File: src/rtl/dmem_sensor_arbiter.sv
// Purpose : shares single-port DMEM between the core (strict priority) and a buffered sensor write path.
// Latency : core access is combinational pass-through; a sensor write reaches DMEM one cycle after push at the earliest.
// Backpres: sns_ready drops when the write FIFO is full; the core is never stalled.
//
// Ports
//   clk, reset                  single clock, synchronous active-high reset
//   core_en/we/addr/wdata       core DMEM request (always wins the port)
//   core_rdata                  load data: youngest live FIFO entry on a word match, else mem_rdata
//   sns_valid/ready/addr/wdata  sensor write request into the FIFO
//   mem_en/we/addr/wdata/rdata  single-port DMEM interface
//   fifo_level                  registered occupancy
//   starve                      registered: drain blocked by the core for STARVE_LIMIT cycles
//   drain_count                 registered, wrapping count of DMEM writes issued from the FIFO
module dmem_sensor_arbiter #(
    parameter int DEPTH        = 4,
    parameter int STARVE_LIMIT = 16
) (
    input  logic                     clk,
    input  logic                     reset,
    input  logic                     core_en,
    input  logic                     core_we,
    input  logic [31:0]              core_addr,
    input  logic [31:0]              core_wdata,
    output logic [31:0]              core_rdata,
    input  logic                     sns_valid,
    output logic                     sns_ready,
    input  logic [31:0]              sns_addr,
    input  logic [31:0]              sns_wdata,
    output logic                     mem_en,
    output logic                     mem_we,
    output logic [31:0]              mem_addr,
    output logic [31:0]              mem_wdata,
    input  logic [31:0]              mem_rdata,
    output logic [$clog2(DEPTH):0]   fifo_level,
    output logic                     starve,
    output logic [15:0]              drain_count
);

    localparam int PW = $clog2(DEPTH);
    localparam int LW = PW + 1;
    localparam int CW = $clog2(STARVE_LIMIT + 1);

    typedef logic [PW-1:0] ptr_t;

    // Entry storage. Entries are written at the tail and retired at the head;
    // a kill bit lets a newer core store neutralise a stale pending write
    // without disturbing FIFO order.
    logic [31:0]      ent_addr [DEPTH];
    logic [31:0]      ent_data [DEPTH];
    logic [DEPTH-1:0] ent_vld;
    logic [DEPTH-1:0] ent_kill;
    logic [DEPTH-1:0] vld_nxt;
    logic [DEPTH-1:0] kill_nxt;
    logic [DEPTH-1:0] kill_vec;

    ptr_t             head_ptr;
    ptr_t             tail_ptr;
    logic [CW-1:0]    wait_cnt;
    logic [CW-1:0]    wait_cnt_nxt;

    logic             fifo_empty;
    logic             fifo_full;
    logic             head_live;
    logic             do_pop;
    logic             do_drain;
    logic             do_push;
    logic             core_store;
    logic             fwd_hit;
    logic [31:0]      fwd_data;
    ptr_t             fwd_idx;

    // ------------------------------------------------------------------
    // Occupancy and handshake
    // ------------------------------------------------------------------
    assign fifo_empty = (fifo_level == '0);
    assign fifo_full  = (fifo_level == LW'(DEPTH));
    assign head_live  = ent_vld[head_ptr] && !ent_kill[head_ptr];

    // Ready looks at the stored level only, so a full FIFO refuses a push
    // even in a cycle where the head is being retired.
    assign sns_ready  = !fifo_full && !reset;
    assign do_push    = sns_valid && sns_ready;

    // The port is ours only when the core leaves it idle. A killed head is
    // still retired in that slot, just without touching DMEM.
    assign do_pop     = !reset && !core_en && !fifo_empty;
    assign do_drain   = do_pop && head_live;
    assign core_store = !reset && core_en && core_we;

    // ------------------------------------------------------------------
    // DMEM port mux
    // ------------------------------------------------------------------
    always_comb begin
        mem_en    = 1'b0;
        mem_we    = 1'b0;
        mem_addr  = '0;
        mem_wdata = '0;
        if (!reset) begin
            if (core_en) begin
                mem_en    = 1'b1;
                mem_we    = core_we;
                mem_addr  = core_addr;
                mem_wdata = core_wdata;
            end else if (do_drain) begin
                mem_en    = 1'b1;
                mem_we    = 1'b1;
                mem_addr  = ent_addr[head_ptr];
                mem_wdata = ent_data[head_ptr];
            end
        end
    end

    // ------------------------------------------------------------------
    // Load forwarding: walk entries from oldest to youngest so the last
    // match seen is the youngest. Only stored entries take part; a write
    // being pushed this cycle is not yet visible.
    // ------------------------------------------------------------------
    always_comb begin
        fwd_hit  = 1'b0;
        fwd_data = '0;
        fwd_idx  = head_ptr;
        for (int i = 0; i < DEPTH; i++) begin
            fwd_idx = head_ptr + ptr_t'(i);
            if (ent_vld[fwd_idx] && !ent_kill[fwd_idx] &&
                (ent_addr[fwd_idx][31:2] == core_addr[31:2])) begin
                fwd_hit  = 1'b1;
                fwd_data = ent_data[fwd_idx];
            end
        end
    end

    assign core_rdata = fwd_hit ? fwd_data : mem_rdata;

    // ------------------------------------------------------------------
    // Store kill: a core store supersedes every pending entry for the same
    // word. The slot being pushed this cycle is not yet valid, so it is
    // never in kill_vec and the sensor write stays the newer one.
    // ------------------------------------------------------------------
    always_comb begin
        kill_vec = '0;
        for (int i = 0; i < DEPTH; i++) begin
            kill_vec[i] = core_store && ent_vld[i] &&
                          (ent_addr[i][31:2] == core_addr[31:2]);
        end
    end

    // Push and pop never target the same slot: that would need head==tail
    // with both allowed, i.e. a FIFO that is simultaneously empty and full.
    always_comb begin
        vld_nxt  = ent_vld;
        kill_nxt = ent_kill | kill_vec;
        if (do_pop) begin
            vld_nxt[head_ptr]  = 1'b0;
            kill_nxt[head_ptr] = 1'b0;
        end
        if (do_push) begin
            vld_nxt[tail_ptr]  = 1'b1;
            kill_nxt[tail_ptr] = 1'b0;
        end
    end

    // ------------------------------------------------------------------
    // Starvation tracking: counts cycles a non-empty FIFO is locked out by
    // the core; any retirement or an empty FIFO restarts the count.
    // ------------------------------------------------------------------
    always_comb begin
        wait_cnt_nxt = wait_cnt;
        if (do_pop || fifo_empty) begin
            wait_cnt_nxt = '0;
        end else if (core_en && (wait_cnt != CW'(STARVE_LIMIT))) begin
            wait_cnt_nxt = wait_cnt + CW'(1);
        end
    end

    // ------------------------------------------------------------------
    // State
    // ------------------------------------------------------------------
    always_ff @(posedge clk) begin
        if (reset) begin
            head_ptr    <= '0;
            tail_ptr    <= '0;
            fifo_level  <= '0;
            ent_vld     <= '0;
            ent_kill    <= '0;
            wait_cnt    <= '0;
            starve      <= 1'b0;
            drain_count <= '0;
        end else begin
            ent_vld  <= vld_nxt;
            ent_kill <= kill_nxt;
            if (do_push) begin
                tail_ptr <= tail_ptr + ptr_t'(1);
            end
            if (do_pop) begin
                head_ptr <= head_ptr + ptr_t'(1);
            end
            if (do_push && !do_pop) begin
                fifo_level <= fifo_level + LW'(1);
            end else if (!do_push && do_pop) begin
                fifo_level <= fifo_level - LW'(1);
            end
            wait_cnt <= wait_cnt_nxt;
            starve   <= (wait_cnt_nxt == CW'(STARVE_LIMIT));
            if (do_drain) begin
                drain_count <= drain_count + 16'd1;
            end
        end
    end

    // Payload needs no reset: the valid bits decide whether it is looked at.
    always_ff @(posedge clk) begin
        if (do_push) begin
            ent_addr[tail_ptr] <= sns_addr;
            ent_data[tail_ptr] <= sns_wdata;
        end
    end

endmodule

File: config.mk
export PLATFORM = asap7
export DESIGN_NAME = dmem_sensor_arbiter
export DESIGN_NICKNAME = d
export VERILOG_FILES = /design/src/rtl/dmem_sensor_arbiter.sv
export SDC_FILE = /design/constraint.sdc
export NUM_CORES = 1
export LEC_CHECK = 0
export ABC_AREA = 1
export BUFFER_PORTS_ARGS = -buffer_cell BUFx4_ASAP7_75t_R
export CAP_MARGIN = 0
export CORE_MARGIN = 1.5
export CORE_UTILIZATION = 49
export CORNER = BC
export CTS_CLUSTER_DIAMETER = 25
export DETAILED_ROUTE_END_ITERATION = 6
export PLACE_DENSITY = 0.68
export SETUP_SLACK_MARGIN = 30.0
export SLEW_MARGIN = 15
export SYNTH_ARGS = -nofsm -noshare
export SYNTH_HDL_FRONTEND = slang
export SYNTH_SLANG_ARGS = --single-unit
File: constraint.sdc
# times in ps, capacitances in fF
create_clock -name clk -period 560 [get_ports clk]
set_clock_uncertainty 15 [all_clocks]
set_input_delay 0 -clock clk [delete_from_list [all_inputs] [get_ports clk]]
set_output_delay 0 -clock clk [all_outputs]
set_load 10 [all_outputs]
Yosys cells after proc, flatten, opt, wreduce, memory -nomap -nowiden
Memories as Yosys holds them, arrays and structs flattened. A register that Yosys moved wholly into a read port is not among the register bits.
Cells that the tools add are included.
- input bits: 165
- output and inout port bits: 119
- memory bits (writable): 256
- flip-flop bits (word level): 37
- memories kept: 2
- word-level logic and storage cells: 138
- mux-type cells: 54
- bitwise gates (word level): 7
- order comparisons: 7
- equality and inequality tests: 11
- $add $sub $neg: 8
- reductions and logical operators: 41
- memories (name ; words ; bits a word ; read ports ; clocked after Yosys merged registers in ; write ports ; line ; RTL):
    ent_addr ; 4 ; 32 ; 8 ; 1 ; 1 ; 48 ; logic [31:0] ent_addr [DEPTH];
    ent_data ; 4 ; 32 ; 4 ; 1 ; 1 ; 49 ; logic [31:0] ent_data [DEPTH];
- operator list (operator ; count):
    two-way mux 32 bit ; 11
    equality test 30 bit ; 8
    logical AND 1 bit ; 28
    two-way mux 1 bit ; 21
    adder 16 x 1 -> 16 bit, second input constant ; 1
    binary-select mux 1 bit (select 2 bit) ; 8
    two-way mux 4 bit ; 4
    less-than comparator 2 x 3 -> 1 bit, second input constant ; 5
    bitwise AND 4 bit ; 3
    logical NOT 1 bit ; 10
    two-way mux 5 bit ; 2
    two-way mux 2 bit ; 4
    NOT 4 bit ; 2
    bitwise OR 4 bit ; 2
    two-way mux 3 bit ; 2
    adder 5 x 1 -> 5 bit, second input constant ; 1
    equality test 5 bit, second input constant ; 1
    != test 5 bit, second input constant ; 1
    adder 2 x 1 -> 2 bit, second input constant ; 2
    adder 2 bit, second input constant ; 2
    demux 1 bit (select 2 bit) ; 2
    >= comparator 2 x 1 -> 1 bit, second input constant ; 2
    adder 3 x 1 -> 3 bit, second input constant ; 1
    equality test 3 bit, second input constant ; 1
    other kinds (4) ; 4

Logic depth before layout (Yosys ltp)
Gate-level depths: netlist (run 1).
- depth after elaboration: 10
- depth in mapped cells: 19
- mapped depth without buffers: 15

Least setup slack after synthesis (run 1)
Ideal clock, no wire load.
- path kind: reg2out
- start: reg head_ptr[1]
- end: out core_rdata[10]
- setup slack: 225.8 ps
- buffers on the path: 4
- cell stages (with the launch flop): 17
- arrival: 319.2 ps
- cell sequence: DFFHQNx1 -> BUFx3 -> XNOR2x2 -> BUFx3 -> BUFx3 -> NAND2x1 -> AOI21x1 -> NOR2x1 -> NOR3x1 -> NAND2x1 -> NOR2x1 -> NAND2x2 -> INVx2 -> BUFx3 -> AOI21x1 -> OAI21x1 -> NAND2x1
- cells in the longest elaborated chain, start to end: 10
- RTL lines (what ; line ; RTL):
    start: declaration ; 56 ; ptr_t head_ptr;
    start signal: assignment ; 195 ; head_ptr <= head_ptr + ptr_t'(1);
    parallel branches: the longest is 9 deep, another holds memory read (4 x 32 bit) ; - ;
    two-way mux 32 bit * ; 132 ; assign core_rdata = fwd_hit ? fwd_data : mem_rdata;
    end: declaration ; 24 ; output logic [31:0] core_rdata,
Mark *: on every way between the ends. The select of a mux whose other input is x is not followed.

Worst setup path in the final report (run 1)
- start: reg head_ptr[0]
- end: out core_rdata[24]
The elaborated chain is that of the path after synthesis.

==> results of run 1 <==
-- metal layers --
layer / vias up / global-route usage (%)
M1: 14459 / -
M2: 20712 / 33.4
M3: 2766 / 29.7
M4: 289 / 4.07
M5: 6 / 2.46
M6: 0 / 0
M7: - / 0
-- Yosys cell counts, drive strengths merged --
library cell    n
AOI221         32
AND3           26
OR4             4
OR3             1
NOR3           12
AOI22          43
OA21           15
XNOR2           7
BUF           359
AO21          466
NAND2         512
OAI22           2
AO32           64
AO221           3
AO22           38
AND5           17
OA22           39
AND4           22
DFFHQN        295
OR2            12
AOI21         254
NAND3          16
OR5             2
AOI211         33
INV           398
AND2          160
XOR2           76
OAI21         328
NOR2          861
-- power groups by stage --
stage	clock [mW]	combinational [mW]	sequential [mW]
2_1_floorplan	0	2.12	1.34
6_report	0.692	2.45	1.48
3_3_place_gp	0	2.26	1.50
4_1_cts	0.692	2.39	1.47
5_1_grt	0.718	2.54	1.49
3_5_place_dp	0	2.27	1.50
-- what timing repair did --
action                                  in CTS  in global routing
endpoints found under the setup margin      26                 32
resized for setup                            6                 53
pin swaps                                    0                 20
hold buffers                               517                  0
gates cloned                                 0                  1
setup buffers                                0                 10
endpoints found under the hold margin      292                  0
-- flip-flops by register name, summed over array words and instances, names as in the netlist, named ones only --
signal	flops
ent_addr	128
ent_data	128
drain_count	16
wait_cnt	5
ent_kill	4
ent_vld	4
fifo_level	3
head_ptr	2
tail_ptr	2
starve	1
-- logic make-up (layout without fill, tap and decap cells) --
family | count (synthesis) | in the layout | synth area share, %
AND/OR/NAND/NOR | 1645 | 1645 | 33.5
AO/OA/AOI/OAI | 1317 | 1317 | 33.6
buffers and inverters | 757 | 1310 | 10.2
flip-flops | 295 | 295 | 19.6
XOR/XNOR | 83 | 83 | 3.03
-- worst paths after layout --
path / depth (start not counted) / slack [ps] / from / endpoint
worst max register to register: 10 / 165 / head_ptr[0] / drain_count[10]
worst max-delay path: 17 / -39 / head_ptr[0] / core_rdata[24]
worst min register to register: 1 / 27 / drain_count[6] / drain_count[6]
worst min-delay path: 8 / 1 / sns_wdata[20] / ent_data[3][20]
-- metrics by stage --
stage          power [mW]  instances  hold WS, ps
2_1_floorplan        3.46       4097        -11.4
3_3_place_gp         3.76       4362         8.23
3_5_place_dp         3.77       4362         8.38
4_1_cts              4.56       4913       0.0222
5_1_grt              4.75       4926         1.67
6_report             4.63       4926         1.38
-- cell type report --
| type | instances | share of cell area [%] |
|---|---|---|
| Clock inverter | 9 | 0.268 |
| Multi-Input combinational cell | 3045 | 61.3 |
| Inverter | 398 | 3.48 |
| Tap cell | 276 | 1.59 |
| Timing Repair Buffer | 878 | 15.1 |
| Sequential cell | 295 | 17.0 |
| Clock buffer | 25 | 1.36 |
-- worst max-delay path, cell delays in order (launching register included) --
cell	delay (ps)
DFFHQNx3	66
BUFx12f	25
AND2x4	57
NOR2x1	13
NAND2x1	10
AOI21x1	11
NOR2x1	13
NAND2x1	13
NOR2x1	9
NAND2x1	9
NOR2x1	15
NAND2x2	20
NAND2x1	11
NOR2x1	10
BUFx6f	17
AOI21x1	22
NAND2x1	17
BUFx6f	18
==> out/qor.csv, run 1 <==
stage,metric,value,unit
layout,diode count,0,
sta,Final Setup Violations,32,
synth,syn nets,4262,
global_routing,total grt overflow,0,
power_and_ir_drop,peak supply drop,3.44,mV
cts,"Reg clk slew, reported paths",18,ps
floorplan,Die X,32.9,um
run_status,status,finished with violations,
routing,via density per instance,7.76,
layout,Multi-input gate area,310,um2
sta,final worst-path cycle share,107,%
worst_setup_path,Setup CP Type,register to output port,
global_routing,largest net degree at the start of global routing,101,
placed_design,Post-DP Area,456,um2
synth,synth warn,1,
layout,fin nets,4802,
placed_design,Placement Setup Slack,93.3,ps
cts,Clock Path Buffers,3,
placed_design,gpl congestion,0.688,
sta,fmax,1.67,GHz
global_routing,gr usage total,14.4,%
routing,DRC viols,0,
routing,top sig layer,M6,
cts,H-Tree Depth,1,
power_and_ir_drop,Pleak,325,nW
layout,final core occ,57.1,%
power_and_ir_drop,Int Power,2.63,mW
synth,Synth area leaders,"DFFHQNx1 20%, NOR2x1 17%, NAND2x1 10%",
placed_design,HPWL after DPL,9.67,mm
power_and_ir_drop,Clock Power Share,15.0,%
routing,Routed WL,13.5,mm
floorplan,area of the die,1080,um2
synth,Synth Cell Area,439,um2
worst_setup_path,Worst Path Max Fanout,100,
sta,RSZ-0062 raised after global routing,no,
global_routing,vias in the first global route,33468,
layout,Sequential Area,86.1,um2
layout,Final Instance Area,507,um2
sta,Worst-Margin Slew,339,ps
layout,Area Overhead vs Synth,15.5,%
power_and_ir_drop,Psw,2.00,mW
routing,M3 Routed Length,6.52,mm
cts,clk sink count,295,
routing,"antenna viol nets, final",0,
layout,"commonest cells after routing, fill and taps aside","843 x NOR2x1, 518 x BUFx2, 491 x NAND2x1, 466 x AO21x1, 391 x INVx1",
routing,Starting DRT DRC Count,548,
floorplan,I/O pin total,284,
sta,Rel. slew slack,-5.80,%
cts,Root Buffer,BUFx8,
sta,setup TNS,-846,ps
synth,Synth Area per Inst,0.107,um2
power_and_ir_drop,Sw Ratio,43.2,%
floorplan,Die H,32.9,um
cts,CTS buffer count,19,
cts,CTS tree,done,
sta,Max Slew Vio Count,27,
worst_setup_path,WP data required,545,ps
sta,fin crit period,599,ps
layout,fraction of layout cells with a size suffix above 1,27.4,%
worst_setup_path,CP Capture Type,output port,
sta,post-route setup slack,-39.3,ps
power_and_ir_drop,pwr/cell area,9130,nW/um2
synth,post-synth top area share,19.6,%
worst_setup_path,Worst Path Arrival,584,ps
routing,M2 wire length,4.74,mm
routing,Pre-antenna DRT Iters,4,
power_and_ir_drop,sequential share of power,32.0,%
routing,Vias,38232,
global_routing,first-pass GRT wire length,19.6,mm
layout,filler instances,5014,
synth,"Distinct cells, synth",36,
run_status,failing checks,"slew limit, setup timing",
synth,Synth Instances,4097,
worst_setup_path,CP startpoint kind,register,
floorplan,row count,110,
sta,Final Hold Viols,0,
worst_hold_path,Worst Hold Class,primary input to register,
layout,"most common cell after layout, fill and taps aside",NOR2x1,
synth,Yosys top cell by area,DFFHQNx1,
routing,WL/cell,2.74,um
placed_design,input/output buffers,283,
power_and_ir_drop,Gate power share,53.0,%
floorplan,initial core utilization,49.5,%
cts,Clock Latency Late Sink,74,ps
flow_run,max-cap check violation count,0,
synth,"FF+latch count, synth",295,
routing,WL M4,1.83,mm
floorplan,core area,887,um2
synth,sequential share of the synthesized area,19.6,%
Power figures use the tool's default switching activity.
==> run 2: changes to the inputs <==
--- a/config.mk
+++ b/config.mk
@@ -5,16 +5,16 @@
 export SDC_FILE = /design/constraint.sdc
 export NUM_CORES = 1
 export LEC_CHECK = 0
-export ABC_AREA = 1
 export BUFFER_PORTS_ARGS = -buffer_cell BUFx4_ASAP7_75t_R
 export CAP_MARGIN = 0
 export CORE_MARGIN = 1.5
-export CORE_UTILIZATION = 49
+export CORE_UTILIZATION = 58
 export CORNER = BC
 export CTS_CLUSTER_DIAMETER = 25
 export DETAILED_ROUTE_END_ITERATION = 6
-export PLACE_DENSITY = 0.68
+export PLACE_DENSITY = 0.79
 export SETUP_SLACK_MARGIN = 30.0
+export SKIP_LAST_GASP = 1
 export SLEW_MARGIN = 15
 export SYNTH_ARGS = -nofsm -noshare
 export SYNTH_HDL_FRONTEND = slang
==> run 2 against run 1 <==
Effect of this change: the flow now finishes without violations; highest routed layer is now M7; maximum frequency grew 9.6%; global-route usage grew 2.6 points; largest cell class unchanged; design area shrank 13%; sequential power shrank 9%.
==> out/qor.csv, run 2 <==
stage,metric,value,unit,change
power_and_ir_drop,Gate power share,47.0,%,-6.0 points
worst_setup_path,worst reg2reg path depth,12,,+2
power_and_ir_drop,Psw,1.35,mW,-32%
layout,Area Overhead vs Synth,17.9,%,
synth,synth warn,1,,unchanged
power_and_ir_drop,peak supply drop,3.76,mV,+9.1%
cts,CTS buffer count,18,,-1
synth,top-count cell post-synth,AO21x1,,
routing,via density per instance,8.31,,+7.1%
cts,Clock Latency Late Sink,74,ps,about the same
cts,CTS tree,done,,
layout,fin nets,4118,,-14%
power_and_ir_drop,Pleak,303,nW,-6.6%
layout,Regs by FF count,"ent_addr (128), ent_data (128), drain_count (16)",,
placed_design,Placement Setup Slack,90.5,ps,-2.86 ps
routing,DRC viols,0,,unchanged
sta,Rel. slew slack,9.79,%,+16 points
synth,predominant post-synthesis flop cell,DFFHQNx1,,
synth,Yosys top cell by area,DFFHQNx1,,
routing,Starting DRT DRC Count,980,,+79%
synth,post-synth top area share,23.0,%,+3.4 points
layout,final core occ,69.3,%,+12 points
worst_setup_path,WP data required,545,ps,about the same
global_routing,first-pass GRT wire length,17.4,mm,-11%
power_and_ir_drop,Int Power,2.43,mW,-7.6%
placed_design,Post-DP Area,393,um2,-14%
sta,post-route setup slack,13.3,ps,+52.6 ps
worst_setup_path,Setup CP Type,register to output port,,
worst_hold_path,Worst Hold Class,primary input to register,,
synth,Synth Cell Area,374,um2,-15%
placed_design,gpl congestion,0.723,,+5.1%
routing,WL/cell,2.86,um,+4.5%
sta,final worst-path cycle share,97.6,%,-9.4 points
routing,Pre-antenna DRT Iters,5,,+1
global_routing,largest net degree at the start of global routing,129,,+28%
routing,"antenna viol nets, final",0,,unchanged
synth,Synth async-reset ratio,0,%,unchanged
routing,WL M4,1.99,mm,+8.6%
floorplan,initial core utilization,58.8,%,+9.3 points
layout,Final Instance Area,441,um2,-13%
floorplan,Die X,28.4,um,-14%
sta,fin crit period,547,ps,-52.6 ps
placed_design,Post-Place Cells,3654,,-16%
sta,setup TNS,0,ps,+846 ps
power_and_ir_drop,Sw Ratio,35.8,%,-7.4 points
synth,syn nets,3550,,-17%
worst_setup_path,Worst Path Arrival,532,ps,-53 ps
cts,H-Tree Depth,1,,unchanged
sta,Final Hold Viols,0,,unchanged
sta,Final Setup Violations,0,,-100%
global_routing,total grt overflow,0,,unchanged
routing,M2 wire length,3.60,mm,-24%
synth,top post-synthesis cells by count,"578 x AO21x1, 354 x NOR2x1, 295 x DFFHQNx1",,
floorplan,I/O pin total,284,,unchanged
sta,WHS,2.32,ps,+0.940 ps
layout,filler instances,3273,,-35%
global_routing,gr usage total,17.0,%,+2.6 points
power_and_ir_drop,sequential share of power,35.3,%,+3.3 points
sta,Worst-Margin Slew,289,ps,-49.9 ps
routing,Vias,34897,,-8.7%
cts,"Reg clk slew, reported paths",21,ps,+3 ps
layout,diode count,0,,unchanged
layout,fin cells,4197,,-15%
routing,top sig layer,M7,,
routing,M3 Routed Length,5.70,mm,-13%
layout,fraction of layout cells with a size suffix above 1,42.4,%,+15 points
floorplan,core area,636,um2,-28%
power_and_ir_drop,pwr/cell area,8580,nW/um2,-6.0%
synth,Synth Area per Inst,0.110,um2,+3.1%
floorplan,Die H,28.4,um,-14%
cts,clk sink count,295,,unchanged
floorplan,area of the die,806,um2,-26%
synth,Synth area leaders,"DFFHQNx1 23%, AO21x1 14%, NOR2x1 8.3%",,
run_status,status,"complete, no violations",,
sta,RSZ-0062 raised after global routing,yes,,
layout,"most common cell after layout, fill and taps aside",AO21x1,,
power_and_ir_drop,total power,3.78,mW,-18%
cts,Root Buffer,BUFx8,,
global_routing,vias in the first global route,31042,,-7.2%
power_and_ir_drop,Clock Power Share,17.7,%,+2.7 points
synth,"Distinct cells, synth",38,,+5.6%
synth,"FF+latch count, synth",295,,unchanged
placed_design,input/output buffers,283,,unchanged
synth,sequential share of the synthesized area,23.0,%,+3.4 points
sta,Max Slew Vio Count,0,,-100%
worst_setup_path,CP startpoint kind,register,,
placed_design,HPWL after DPL,8.39,mm,-13%
routing,Routed WL,12.0,mm,-11%
worst_setup_path,Worst Path Max Fanout,53,,-47%
cts,Clock Path Buffers,3,,unchanged
sta,fmax,1.83,GHz,+9.6%
synth,Synth Instances,3385,,-17%
worst_setup_path,CP Capture Type,output port,,
worst_hold_path,WHS Path Cells,7,,-1
flow_run,max-cap check violation count,0,,unchanged
layout,"commonest cells after routing, fill and taps aside","577 x AO21x1, 497 x BUFx2, 354 x NOR2x1, 291 x DFFHQNx1, 284 x NAND2x1",,
floorplan,row count,93,,-15%
run 2: metal layers:
| layer | vias to the layer above | track usage, % |
|---|---|---|
| M4 | 575 | 6.27 |
| M5 | 35 | 5.44 |
| M7 | - | 0.209 |
| M6 | 6 | 0.0996 |
| M3 | 3464 | 35.0 |
| M2 | 18137 | 35.9 |
| M1 | 12680 | - |
run 2: power groups by stage:
stage | logic, mW | clock network (mW) | registers, mW
floorplan | 1.44 | 0 | 1.28
global placement | 1.61 | 0 | 1.35
detailed placement | 1.62 | 0 | 1.35
CTS | 1.73 | 0.666 | 1.33
global route | 1.82 | 0.687 | 1.34
finish | 1.78 | 0.669 | 1.34
run 2: final timing paths:
kind / endpoint / slack [ps] / from
worst min-delay path: ent_addr[0][15] / 2 / sns_addr[15]
worst max-delay path: core_rdata[26] / 13 / head_ptr[0]
worst max register to register: drain_count[14] / 129 / head_ptr[0]
worst min register to register: ent_vld[0] / 26 / ent_vld[0]
run 2: critical path: stages (launching register included):
cell	delay, ps
DFFHQNx3	55
BUFx10	24
AND2x4	38
AOI21x1	15
AO21x1	19
XNOR2x2	25
OR5x1	33
OR4x1	28
OR4x2	43
BUFx16f	23
OR2x2	30
AO32x1	25
OAI21x1	8
BUFx6f	18
run 2: cells by family (layout without fill, tap and decap cells):
| logic type | after synthesis | after routing | synth area share [%] |
|---|---|---|---|
| xor+xnor | 158 | 158 | 6.78 |
| simple gates | 1211 | 1212 | 29.2 |
| buf+inv | 567 | 1145 | 9.08 |
| flops | 295 | 295 | 23.0 |
| compound gates | 1154 | 1154 | 31.9 |
run 2: final cells by class:
type	instances	area (um2)	share of cell area (%)
Multi-Input combinational cell	2524	255	57.8
Sequential cell	295	86.1	19.5
Timing Repair Buffer	843	73.3	16.6
Inverter	271	12.0	2.72
Clock buffer	26	7.01	1.59
Tap cell	233	6.79	1.54
Clock inverter	5	0.889	0.202
run 2: repair_timing:
action                     4_1_cts  5_1_grt
resized for setup                2       35
setup endpoints to repair       26       32
pin swaps                        1       13
cloned                           0        2
setup buffers                    2       12
hold buffers                   493        1
hold endpoints to repair       292        1
